[src/rtl/pattern_tx.sv]
// Nibble-stream transmitter feeding a 4-bit pattern detector: sends fixed
// 4-nibble frames or a user word, optionally repeated, with idle gaps.
module pattern_tx #(
    parameter int unsigned GAP         = 0,
    parameter logic [3:0]  IDLE_NIBBLE = 4'hF
) (
    input  logic        clk,
    input  logic        reset_n,
    input  logic        start,
    input  logic [1:0]  sel,
    input  logic [15:0] payload,
    input  logic [3:0]  rep,
    input  logic        abort,
    output logic [3:0]  dout,
    output logic        dout_valid,
    output logic        busy,
    output logic        done,
    output logic        err
);

    typedef enum logic [1:0] {
        S_IDLE = 2'd0,
        S_SEND = 2'd1,
        S_GAP  = 2'd2,
        S_DONE = 2'd3
    } state_t;

    localparam logic        HAS_GAP  = (GAP != 0);
    localparam logic [3:0]  GAP_LOAD = HAS_GAP ? 4'(GAP - 1) : 4'd0;
    localparam logic [15:0] PATTERN1 = 16'h0531;
    localparam logic [15:0] PATTERN2 = 16'h0619;

    state_t      state;
    state_t      next_state;

    logic [1:0]  sel_q;
    logic [15:0] payload_q;
    logic [3:0]  rep_q;

    logic [1:0]  idx;
    logic [3:0]  frame_cnt;
    logic [3:0]  gap_cnt;
    logic        err_q;

    logic        accept;
    logic        illegal;
    logic        last_nibble;

    // Nibble i of the selected frame; index 0 is the most significant nibble.
    function automatic logic [3:0] nibble_at(input logic [1:0]  s,
                                             input logic [15:0] word,
                                             input logic [1:0]  i);
        logic [15:0] frame;
        logic [3:0]  nib;
        case (s)
            2'b00:   frame = PATTERN1;
            2'b01:   frame = PATTERN2;
            default: frame = word;
        endcase
        case (i)
            2'd0:    nib = frame[15:12];
            2'd1:    nib = frame[11:8];
            2'd2:    nib = frame[7:4];
            default: nib = frame[3:0];
        endcase
        return nib;
    endfunction

    assign accept      = (state == S_IDLE) && start && (sel != 2'b11);
    assign illegal     = (state == S_IDLE) && start && (sel == 2'b11);
    assign last_nibble = (idx == 2'd3) && (frame_cnt == rep_q);

    always_ff @(posedge clk or negedge reset_n) begin
        if (!reset_n) begin
            state <= S_IDLE;
        end else begin
            state <= next_state;
        end
    end

    always_comb begin
        next_state = state;
        case (state)
            S_IDLE: begin
                if (accept) next_state = S_SEND;
            end
            S_SEND: begin
                if (abort)            next_state = S_IDLE;
                else if (last_nibble) next_state = S_DONE;
                else if (HAS_GAP)     next_state = S_GAP;
                else                  next_state = S_SEND;
            end
            S_GAP: begin
                if (abort)               next_state = S_IDLE;
                else if (gap_cnt == 4'd0) next_state = S_SEND;
            end
            S_DONE: begin
                next_state = S_IDLE;
            end
            default: next_state = S_IDLE;
        endcase
    end

    always_comb begin
        dout       = IDLE_NIBBLE;
        dout_valid = 1'b0;
        busy       = (state != S_IDLE);
        done       = 1'b0;
        err        = err_q;
        case (state)
            S_SEND: begin
                dout_valid = 1'b1;
                dout       = nibble_at(sel_q, payload_q, idx);
            end
            S_DONE: begin
                done = 1'b1;
            end
            default: ;
        endcase
    end

    // Sequencing counters: nibble index, frame count, gap down-counter.
    always_ff @(posedge clk or negedge reset_n) begin
        if (!reset_n) begin
            idx       <= 2'd0;
            frame_cnt <= 4'd0;
            gap_cnt   <= 4'd0;
            err_q     <= 1'b0;
        end else begin
            err_q <= illegal;
            if (accept) begin
                idx       <= 2'd0;
                frame_cnt <= 4'd0;
            end else if ((state == S_SEND) && !abort && !last_nibble) begin
                idx <= idx + 2'd1;
                if (idx == 2'd3) frame_cnt <= frame_cnt + 4'd1;
            end
            if ((state == S_SEND) && (next_state == S_GAP)) begin
                gap_cnt <= GAP_LOAD;
            end else if ((state == S_GAP) && (gap_cnt != 4'd0)) begin
                gap_cnt <= gap_cnt - 4'd1;
            end
        end
    end

    // Request copies are only captured on an accepted start, so they need no reset.
    always_ff @(posedge clk) begin
        if (accept) begin
            sel_q     <= sel;
            payload_q <= payload;
            rep_q     <= rep;
        end
    end

endmodule

[config.mk]
export PLATFORM = asap7
export DESIGN_NAME = pattern_tx
export DESIGN_NICKNAME = d
export VERILOG_FILES = /design/src/rtl/pattern_tx.sv
export SDC_FILE = /design/constraint.sdc
export NUM_CORES = 1
export LEC_CHECK = 0
export BUFFER_PORTS_ARGS = -buffer_cell BUFx2_ASAP7_75t_R
export CELL_PAD_IN_SITES_DETAIL_PLACEMENT = 1
export CELL_PAD_IN_SITES_GLOBAL_PLACEMENT = 2
export CORE_MARGIN = 1.5
export CORE_UTILIZATION = 37
export CORNER = WC
export CTS_CLUSTER_SIZE = 30
export DETAILED_ROUTE_END_ITERATION = 8
export GPL_TIMING_DRIVEN = 0
export MAX_ROUTING_LAYER = M5
export PLACE_DENSITY_LB_ADDON = 0.1
export SLEW_MARGIN = 15
export SYNTH_ARGS = -nofsm -noshare
export SYNTH_HDL_FRONTEND = slang
export SYNTH_SLANG_ARGS = --single-unit
export TNS_END_PERCENT = 50
[constraint.sdc]
# times in ps, capacitances in fF
create_clock -name clk -period 540 [get_ports clk]
set_clock_uncertainty 20 [all_clocks]
set_input_delay 135 -clock clk [delete_from_list [all_inputs] [get_ports clk]]
set_output_delay 135 -clock clk [all_outputs]
set_load 0.5 [all_outputs]
# [Word-level counts from Yosys, hierarchy flattened]
# Cells that the tools add are included.
[word_totals] word_cells=60 output_inout_bits=8 regBits=35
[classes] n_eq_ne=11 n_reduce_logical=20 muxes=18 add_sub_neg=3
[ops] op="$pmux 16 s2" n=1
[ops] op="$mux 4" n=6
[ops] op="$mux 2" n=7
[ops] op="$eq 2x2->1 const B" n=6
[ops] op="$pmux 4 s3" n=1
[ops] op="$logic_and 1x1->1" n=8
[ops] op="$pmux 2 s4" n=1
[ops] op="$reduce_bool 2->1" n=4
[ops] op="$eq 2x1->1 const B" n=3
[ops] op="$logic_not 2->1" n=3
[ops] op="$add 4x1->4 const B" n=1
[ops] op="$eq 4x4->1" n=1
[ops] op="$logic_not 4->1" n=1
[ops] op="$reduce_bool 4->1" n=1
[ops] op="$sub 4x1->4 const B" n=1
[ops] op="$add 2x1->2 const B" n=1
[ops] op="$logic_not 1->1" n=2
[ops] op="$mux 1" n=2
[ops] op="$ne 2x2->1 const B" n=1
[ops] op="$reduce_and 2->1" n=1

# [Depth between registers and ports, before layout]
# Gate-level depths: netlist of run 1.
[logic_depth] word_depth=8 mapped_depth=6

# [Worst setup path after synthesis of run 1]
# OpenSTA, ideal clock, no wires.
[synth_path] kind="register to output" start="register idx[0]" end="output dout[2]" t_arrival_ps=307.8 t_required_ps=385.0 n_path_buf=2 setup_slack_ps=77.2 path_stages_with_launch=7 path_cell_list="DFFASRHQNx1 BUFx6f BUFx2 NAND2x1 OAI22x1 AND2x2 OR4x1"
[synth_via] elab_chain_len=3 elab_cells_between_ends=5 classes_between="eq/ne: 2; mux: 2; reduce/logical: 1"
[synth_lines] element="start, declared" line_no="40" source="logic [1:0] idx;"
[synth_lines] element="start signal, assigned" line_no="135" source="idx <= idx + 2'd1;"
[synth_lines] element="$eq 2x2->1, or another cell as far along" line_no="60" source="case (i)"
[synth_lines] element="$pmux 4 s3 (*)" line_no="60"
[synth_lines] element="$mux 4 (*)" line_no="110" source="case (state)"
[synth_lines] element="end, declared" line_no="14" source="output logic [3:0] dout,"
# Mark *: on every way between the ends. The rest lies on a longest branch, timed or not.

# [Final worst setup path of run 1]
[layout_path] start="register idx[1]" end="output dout[3]"
# The elaborated chain is that of the path after synthesis.

==> impl_metrics.yaml, run 1 <==
outcome:
  status: "complete, but fails checks"
  violations: "negative setup slack"
cts:
  cts_tree: "done"
  path_clk_slew_ps: 52
  hold_buffers: 0
  htree_levels: 2
  clk_latency_ps: 78
  cts_buffer_depth: 2
  clockRootBuffer: "BUFx2"
  cts_sinks: 35
  cts_buffers: 5
layout:
  final_cell_mix: "BUFx2, AO21x1, DFFHQNx1, NOR2x1, INVx1"
  n_antenna_cell: 0
  final_nets: 280
  final_util: 0.483
  area_delta_synth_final_pct: 23.6
  drive_above_1_share: 0.369
  mostFrequentLayoutCell: "BUFx2"
power_and_ir_drop:
  seq_power_share: 0.414
  power_density_nw_per_um2: 5620
  clock_power_share: 0.182
  p_sw_frac: 0.322
  p_sw_w: 0.0000596
  leakage_nw: 357
  combPwrFrac: 0.404
  peakVddDrop_v: 0.00127
  internal_power_w: 0.000125
worst_hold_path:
  hold_path.class: "in2async"
setup_path:
  cpPeakStageDelay_ps: 102
  crit_chain: "BUFx6f, INVx2, OA211x2, OR3x1, AO21x1, BUFx3"
  required_ps: 385
  critPathSlowestCell: "DFFASRHQNx1"
  cp_top_family: "flip-flops"
  critPathCaptureType: "output pin"
  worstPathMaxFanout: 10
  arrival_ps: 410
  rrSetupSlack_ps: 75
  crit_type: "reg2out"
  crit_buf_inv: 3
  start_kind: "register"
drt:
  drt_iter0_drc: 59
  routed_via_density: 6.12
  firstDrtPassIters: 3
  antenna_left: 0
  drt_wl_total_um: 568
  drc_errors: 0
  wire_per_inst_um: 1.80
  vias: 1927
placed_design:
  io_buffer_count: 33
  place_congestion: 0.530
  dp_hpwl_um: 432
synthesis:
  avgSynthCellArea_um2: 0.135
  yosysWarnings: 1
  synth_top_area_frac: 0.241
  ys_ff_latch: 35
  syn_inst: 197
  synthTopCellsByArea: "DFFHQNx1, DFFASRHQNx1, AO21x1"
  ys_seq_area_frac: 0.425
  synth_area_um2: 26.7
  synth_cell_types: 31
  synth.largest_area_cell: "DFFHQNx1"
grt:
  track_usage: 0.0706
  grt_pass1_wl_um: 921
  grt_pass1_vias: 1978
  grt_max_degree: 14
  grt_overflow: 0
sta:
  max_freq_ghz: 1.77
  setup_viol: 4
  hold_viol: 0
  period_share: 1.05
  fin_crit_ps: 565
  hold_ws_ps: 33.6
  rsz0062_at_grt: "yes"
  slew_headroom: 0.656
  slew_violations: 0
  layout_setup_ws_ps: -24.8
  worst_slew_pin_slew_ps: 110
floorplan:
  initial_core_util: 0.391
  rows: 30
  die_h_um: 11.5
  die_x_um: 11.5
  ioPinCount: 34
  coreArea_um2: 68.2
  die_area_um2: 132
flow_run:
  max-cap-violations: 0
## final timing paths
kind / start / endpoint / depth (start not counted)
setup / recovery: idx[1] / dout[3] / 6
hold reg to reg: gap_cnt[3] / gap_cnt[3] / 1
min in group clk: sel[0] / err / 2
hold / removal: reset_n / state[0] / 1
setup reg to reg: idx[0] / idx[1] / 8
max in group asynchronous: reset_n / gap_cnt[0] / 1
## registers in the layout, indices dropped and copies added, names as in the netlist
| signal | cells |
|---|---|
| payload_q | 16 |
| frame_cnt | 4 |
| gap_cnt | 4 |
| rep_q | 4 |
| idx | 2 |
| sel_q | 2 |
| state | 2 |
| err | 1 |
## metal layers
layer  vias to the layer above  share of wire  wire length (um)  track usage
M4                          25          0.060                34       0.0188
M5                           0          0.055                31       0.0253
M3                          87           0.47               269        0.106
M2                        1039           0.41               233        0.115
M1                         776              -                 -            -
M6                           0              0                 0            -
M7                           -              0                 0            -
## cell families after synthesis
logic type / share of synthesized area
xor gates and xnor gates: 0.0601
and+or+nand+nor: 0.253
buffers and inverters: 0.0678
other: 0.00164
AOI/OAI and AO/OA: 0.192
DFF: 0.425
## timing repair
| action | in CTS | in global routing |
|---|---|---|
| setup endpoints to repair | 5 | 4 |
| endpoints found under the hold margin | 0 | 0 |
| setup buffers | 5 | 0 |
| cloned | 0 | 0 |
| pin swaps | 5 | 3 |
| resized for setup | 18 | 0 |
## cell type report
| class | count | area, um^2 |
|---|---|---|
| plain buffers | 12 | 1.33 |
| clock buffers | 8 | 0.671 |
| well taps | 60 | 1.75 |
| tie cells | 13 | 0.569 |
| multi-input cells | 132 | 13.6 |
| flip-flops and latches | 35 | 11.3 |
| inverters | 17 | 0.773 |
| fillers | 477 | 35.3 |
| repair buffers | 38 | 2.95 |
## power groups by stage
stage / sequential (W) / combinational (W) / clock, W
floorplan: 0.0000775 / 0.0000543 / 0
global placement: 0.0000786 / 0.0000662 / 0
detailed placement: 0.0000787 / 0.0000665 / 0
CTS: 0.0000767 / 0.0000751 / 0.0000344
global route: 0.0000774 / 0.0000784 / 0.0000368
finish: 0.0000766 / 0.0000748 / 0.0000337
## stage by stage
step	setup slack (ps)	cell area, um^2	setup TNS, ps	power, W	std cells
floorplan	77.2	27.2	0	0.000132	209
global placement	24.3	31.3	0	0.000145	302
detailed placement	23.1	31.3	0	0.000145	302
CTS	-28.1	33.0	-106	0.000186	315
global route	-44.7	33.0	-166	0.000193	315
finish	-24.8	33.0	-88.1	0.000185	315
## Yosys cell counts
| master | count |
|---|---|
| AND2x2 | 4 |
| AND3x1 | 8 |
| AND3x2 | 1 |
| AND4x1 | 6 |
| AND5x1 | 2 |
| AO21x1 | 25 |
| AO32x1 | 1 |
| AOI211x1 | 1 |
| AOI21x1 | 1 |
| BUFx2 | 7 |
| BUFx3 | 3 |
| BUFx6f | 2 |
| DFFASRHQNx1 | 13 |
| DFFHQNx1 | 22 |
| INVx1 | 17 |
| NAND2x1 | 11 |
| NOR2x1 | 19 |
| NOR3x1 | 1 |
| OA211x2 | 7 |
| OA21x2 | 6 |
| OA22x2 | 1 |
| OAI21x1 | 7 |
| OAI22x1 | 1 |
| OR2x2 | 2 |
| OR2x6 | 1 |
| OR3x1 | 11 |
| OR4x1 | 4 |
| OR5x1 | 2 |
| TIEHIx1 | 1 |
| XNOR2x2 | 6 |
| XOR2x2 | 4 |
Power figures use the tool's default switching activity.
==> run 2: changes to the inputs <==
- CELL_PAD_IN_SITES_DETAIL_PLACEMENT: 1 -> unset
- CELL_PAD_IN_SITES_GLOBAL_PLACEMENT: 2 -> unset
- CORE_UTILIZATION: 37 -> 56
- PLACE_DENSITY: unset -> 0.8
- PLACE_DENSITY_LB_ADDON: 0.1 -> unset
==> impl_metrics.yaml, run 2 (synthesized netlist as in run 1, its figures left out) <==
setup_path:
  required_ps: 385
  arrival_ps: 411
  worstPathMaxFanout: 4
  start_kind: "register"
  timing.rr.start: "idx[0]"
  worst_path_most_repeated_cell: "BUFx6f"
  critPathLaunch: "idx[0]"
  cpPeakStageDelay_ps: 97
  critPathSlowestCell: "DFFASRHQNx1"
  crit_end: "dout[0]"
  r2r-end: "idx[1]"
  crit_cells: 7
  cp_top_family: "flip-flops"
  crit_type: "reg2out"
  r2r_cells: 8
  critPathCaptureType: "output pin"
  crit_buf_inv: 3
  rrSetupSlack_ps: 69
  crit_chain: "BUFx6f, BUFx6f, NAND2x1, OA211x2, OR3x1, AO21x1, BUFx3"
placed_design:
  place_congestion: 0.553
  dp_hpwl_um: 381
  dp_cells: 292
  io_buffer_count: 33
drt:
  routed_via_density: 6.31
  vias: 1949
  drt_iter0_drc: 28
  drt_wl_total_um: 506
  drc_errors: 0
  firstDrtPassIters: 3
  antenna_left: 0
  wire_per_inst_um: 1.64
floorplan:
  initial_core_util: 0.576
  die_h_um: 9.90
  coreArea_um2: 46.3
  ioPinCount: 34
  die_x_um: 9.90
  rows: 25
  die_area_um2: 98.0
sta:
  setup_tns_ps: -85.0
  rsz0062_at_grt: "yes"
  slew_violations: 0
  hold_ws_ps: 33.7
  period_share: 1.05
  slew_headroom: 0.659
  layout_setup_ws_ps: -25.9
  hold_viol: 0
  fin_crit_ps: 566
  max_freq_ghz: 1.77
  setup_viol: 4
  worst_slew_pin_slew_ps: 109
layout:
  area_delta_synth_final_pct: 23.5
  final_cells: 309
  largest_reg_flops: 16
  largest-register: "payload_q"
  drive_above_1_share: 0.378
  mostFrequentLayoutCell: "BUFx2"
  n_antenna_cell: 0
  final_nets: 284
  final_util: 0.711
  fillers: 275
  final_cell_mix: "BUFx2, AO21x1, DFFHQNx1, NOR2x1, INVx1"
grt:
  track_usage: 0.0841
  grt_max_degree: 14
  grt_pass1_wl_um: 819
  grt_pass1_vias: 1939
  grt_overflow: 0
cts:
  path_clk_slew_ps: 49
  cts_sinks: 35
  cts_buffers: 5
  cts_buffer_depth: 2
  clockRootBuffer: "BUFx2"
  hold_buffers: 0
  clk_latency_ps: 77
  htree_levels: 2
  cts_tree: "done"
flow_run:
  max-cap-violations: 0
worst_hold_path:
  hold_path.class: "in2async"
power_and_ir_drop:
  peakVddDrop_v: 0.00122
  power_density_nw_per_um2: 5580
  leakage_nw: 361
outcome:
  status: "complete, but fails checks"
  violations: "negative setup slack"
-- run 2: per-layer routing --
layer,track usage,part of all wire,vias up,routed length (um)
M6,-,0,0,0
M5,0.0302,0.057,0,29
M2,0.126,0.36,1024,181
M1,-,-,784,-
M4,0.0242,0.091,28,46
M7,-,0,-,0
M3,0.134,0.49,113,249
-- run 2: worst min-delay path by stage --
| stage | depth (start not counted) | end | slack [ps] |
|---|---|---|---|
| after floorplan | 1 | gap_cnt[3] | 62 |
| after global placement | 1 | gap_cnt[3] | 66 |
| after detailed placement | 1 | gap_cnt[3] | 69 |
| after CTS | 1 | frame_cnt[2] | 34 |
| after global routing | 1 | frame_cnt[2] | 29 |
| final | 1 | frame_cnt[2] | 34 |
-- run 2: layout make-up --
| class | instances | area [um^2] | area share |
|---|---|---|---|
| multi-input combinational | 132 | 13.6 | 0.413 |
| sequential | 35 | 11.3 | 0.345 |
| timing repair buffer | 42 | 3.30 | 0.100 |
| tap | 50 | 1.46 | 0.0443 |
| buffer | 12 | 1.31 | 0.0399 |
| inverter | 17 | 0.773 | 0.0235 |
| clock buffer | 8 | 0.583 | 0.0177 |
| tie | 13 | 0.569 | 0.0173 |
-- run 2: through the flow --
stage	instance area, um^2	setup slack (ps)	power, W
after floorplan	27.2	77.2	0.000132
after global placement	31.1	27.7	0.000143
after detailed placement	31.1	26.3	0.000144
after CTS	32.9	-27.8	0.000184
after global routing	32.9	-40.2	0.000190
final	32.9	-25.9	0.000184
-- run 2: report_power, final --
part	internal (W)	switching, W
Sequential	0.0000683	0.00000816
Combinational	0.0000451	0.0000317
Clock	0.0000116	0.0000186
-- run 2: timing repair --
| item | CTS | global route |
|---|---|---|
| endpoints found under the setup margin | 5 | 5 |
| pin swaps | 6 | 6 |
| resized for setup | 17 | 1 |
| setup buffers | 9 | 0 |
| endpoints found under the hold margin | 0 | 0 |
==> run 3: changes to the inputs <==
- CORE_UTILIZATION: 56 -> 24
- PLACE_DENSITY: 0.8 -> unset
==> impl_metrics.yaml, run 3 (synthesized netlist as in run 1, its figures left out) <==
layout:
  n_antenna_cell: 0
  largest-register: "payload_q"
  drive_above_1_share: 0.380
  final_util: 0.315
  largest_reg_flops: 16
  final_cell_mix: "BUFx2, AO21x1, DFFHQNx1, NOR2x1, INVx1"
  mostFrequentLayoutCell: "BUFx2"
  area_delta_synth_final_pct: 27.0
  final_cells: 334
  final_nets: 283
sta:
  layout_setup_ws_ps: -23.5
  rsz0062_at_grt: "yes"
  slew_headroom: 0.672
  fin_crit_ps: 563
  worst_slew_pin_slew_ps: 105
  period_share: 1.04
  hold_ws_ps: 32.3
  slew_violations: 0
  max_freq_ghz: 1.77
  setup_viol: 4
  hold_viol: 0
floorplan:
  die_area_um2: 183
  die_x_um: 13.5
  initial_core_util: 0.248
  die_h_um: 13.5
  coreArea_um2: 107
  ioPinCount: 34
  rows: 38
outcome:
  status: "complete, but fails checks"
  violations: "negative setup slack"
power_and_ir_drop:
  power_w: 0.000192
  leakage_nw: 366
  p_sw_w: 0.0000610
  clock_power_share: 0.195
  seq_power_share: 0.398
  peakVddDrop_v: 0.00160
  p_sw_frac: 0.318
  combPwrFrac: 0.407
  internal_power_w: 0.000130
  power_density_nw_per_um2: 5660
drt:
  route.m3.wl_um: 242
  wire_per_inst_um: 1.70
  vias: 1937
  drt_iter0_drc: 73
  drt-m2-wl_um: 267
  firstDrtPassIters: 4
  antenna_left: 0
  drc_errors: 0
  drt_wl_total_um: 569
  routed-wl-m4_um: 46
  routed_via_density: 5.80
setup_path:
  cpPeakStageDelay_ps: 95
  crit_type: "reg2out"
  critPathCaptureType: "output pin"
  start_kind: "register"
  arrival_ps: 408
  required_ps: 385
  r2r_cells: 8
  critPathSlowestCell: "DFFASRHQNx1"
  crit_chain: "BUFx6f, BUFx12f, NAND2x1, OA211x2, OR3x1, AO21x1, BUFx3"
  worstPathMaxFanout: 6
grt:
  grt_pass1_vias: 1881
  grt_pass1_wl_um: 907
  track_usage: 0.0505
  grt_overflow: 0
  grt_max_degree: 14
placed_design:
  place_congestion: 0.533
  dp_cells: 318
  io_buffer_count: 33
  dp_hpwl_um: 422
  place_ws_ps: 20.9
worst_hold_path:
  hold_path.class: "in2async"
cts:
  htree_levels: 2
  path_clk_slew_ps: 55
  clockRootBuffer: "BUFx2"
  cts_sinks: 35
  cts_buffers: 5
  clk_latency_ps: 80
  cts_buffer_depth: 2
  cts_tree: "done"
flow_run:
  max-cap-violations: 0
## run 3: power by group through the flow
stage	sequential, W	combinational (W)	clock [W]
floorplan	0.0000775	0.0000543	0
global placement	0.0000785	0.0000658	0
detailed placement	0.0000784	0.0000661	0
CTS	0.0000764	0.0000779	0.0000380
global route	0.0000772	0.0000821	0.0000400
finish	0.0000764	0.0000780	0.0000373
## run 3: cell type report
cell class,instances,area (um^2)
clock buffer,7,0.685
sequential,35,11.3
buffer,12,1.33
tap,76,2.22
multi-input combinational,132,13.6
clock inverter,1,0.0729
inverter,17,0.787
timing repair buffer,41,3.27
fill,531,73.6
tie,13,0.569
## run 3: through the flow
stage          area, um^2  setup TNS (ps)
6_report             33.9           -89.5
5_1_grt              33.9            -145
4_1_cts              33.8           -92.6
3_5_place_dp         31.8               0
3_3_place_gp         31.8               0
2_1_floorplan        27.2               0
## run 3: final timing paths
path | from | endpoint | slack, ps
min | reset_n | idx[1] | 32
max in group asynchronous | reset_n | state[0] | 433
min in group clk | payload[12] | payload_q[12] | 58
min reg2reg | gap_cnt[3] | gap_cnt[3] | 65
max reg2reg | idx[0] | frame_cnt[1] | 87
max | idx[0] | dout[3] | -23
## run 3: routing by layer
metal | GRT usage | part of all wire
M4 | 0.0171 | 0.081
M3 | 0.0687 | 0.43
M6 | - | 0
M7 | - | 0
M2 | 0.0960 | 0.47
M5 | 0.00854 | 0.023
## run 3: what timing repair did
| action | 4_1_cts | 5_1_grt |
|---|---|---|
| gates cloned | 1 | 0 |
| pin swaps | 6 | 0 |
| hold buffers | 0 | 0 |
| gates resized for setup | 16 | 1 |
| setup buffers | 7 | 0 |
| endpoints found under the setup margin | 5 | 5 |
## run 3: worst max-delay path, delay by kind of cell (launching register included)
| kind | cells | cell delay [ps] |
|---|---|---|
| AND/OR/NAND/NOR | 2 | 58 |
| AO/OA/AOI/OAI | 2 | 87 |
| buffers and inverters | 3 | 89 |
| flip-flops | 1 | 95 |
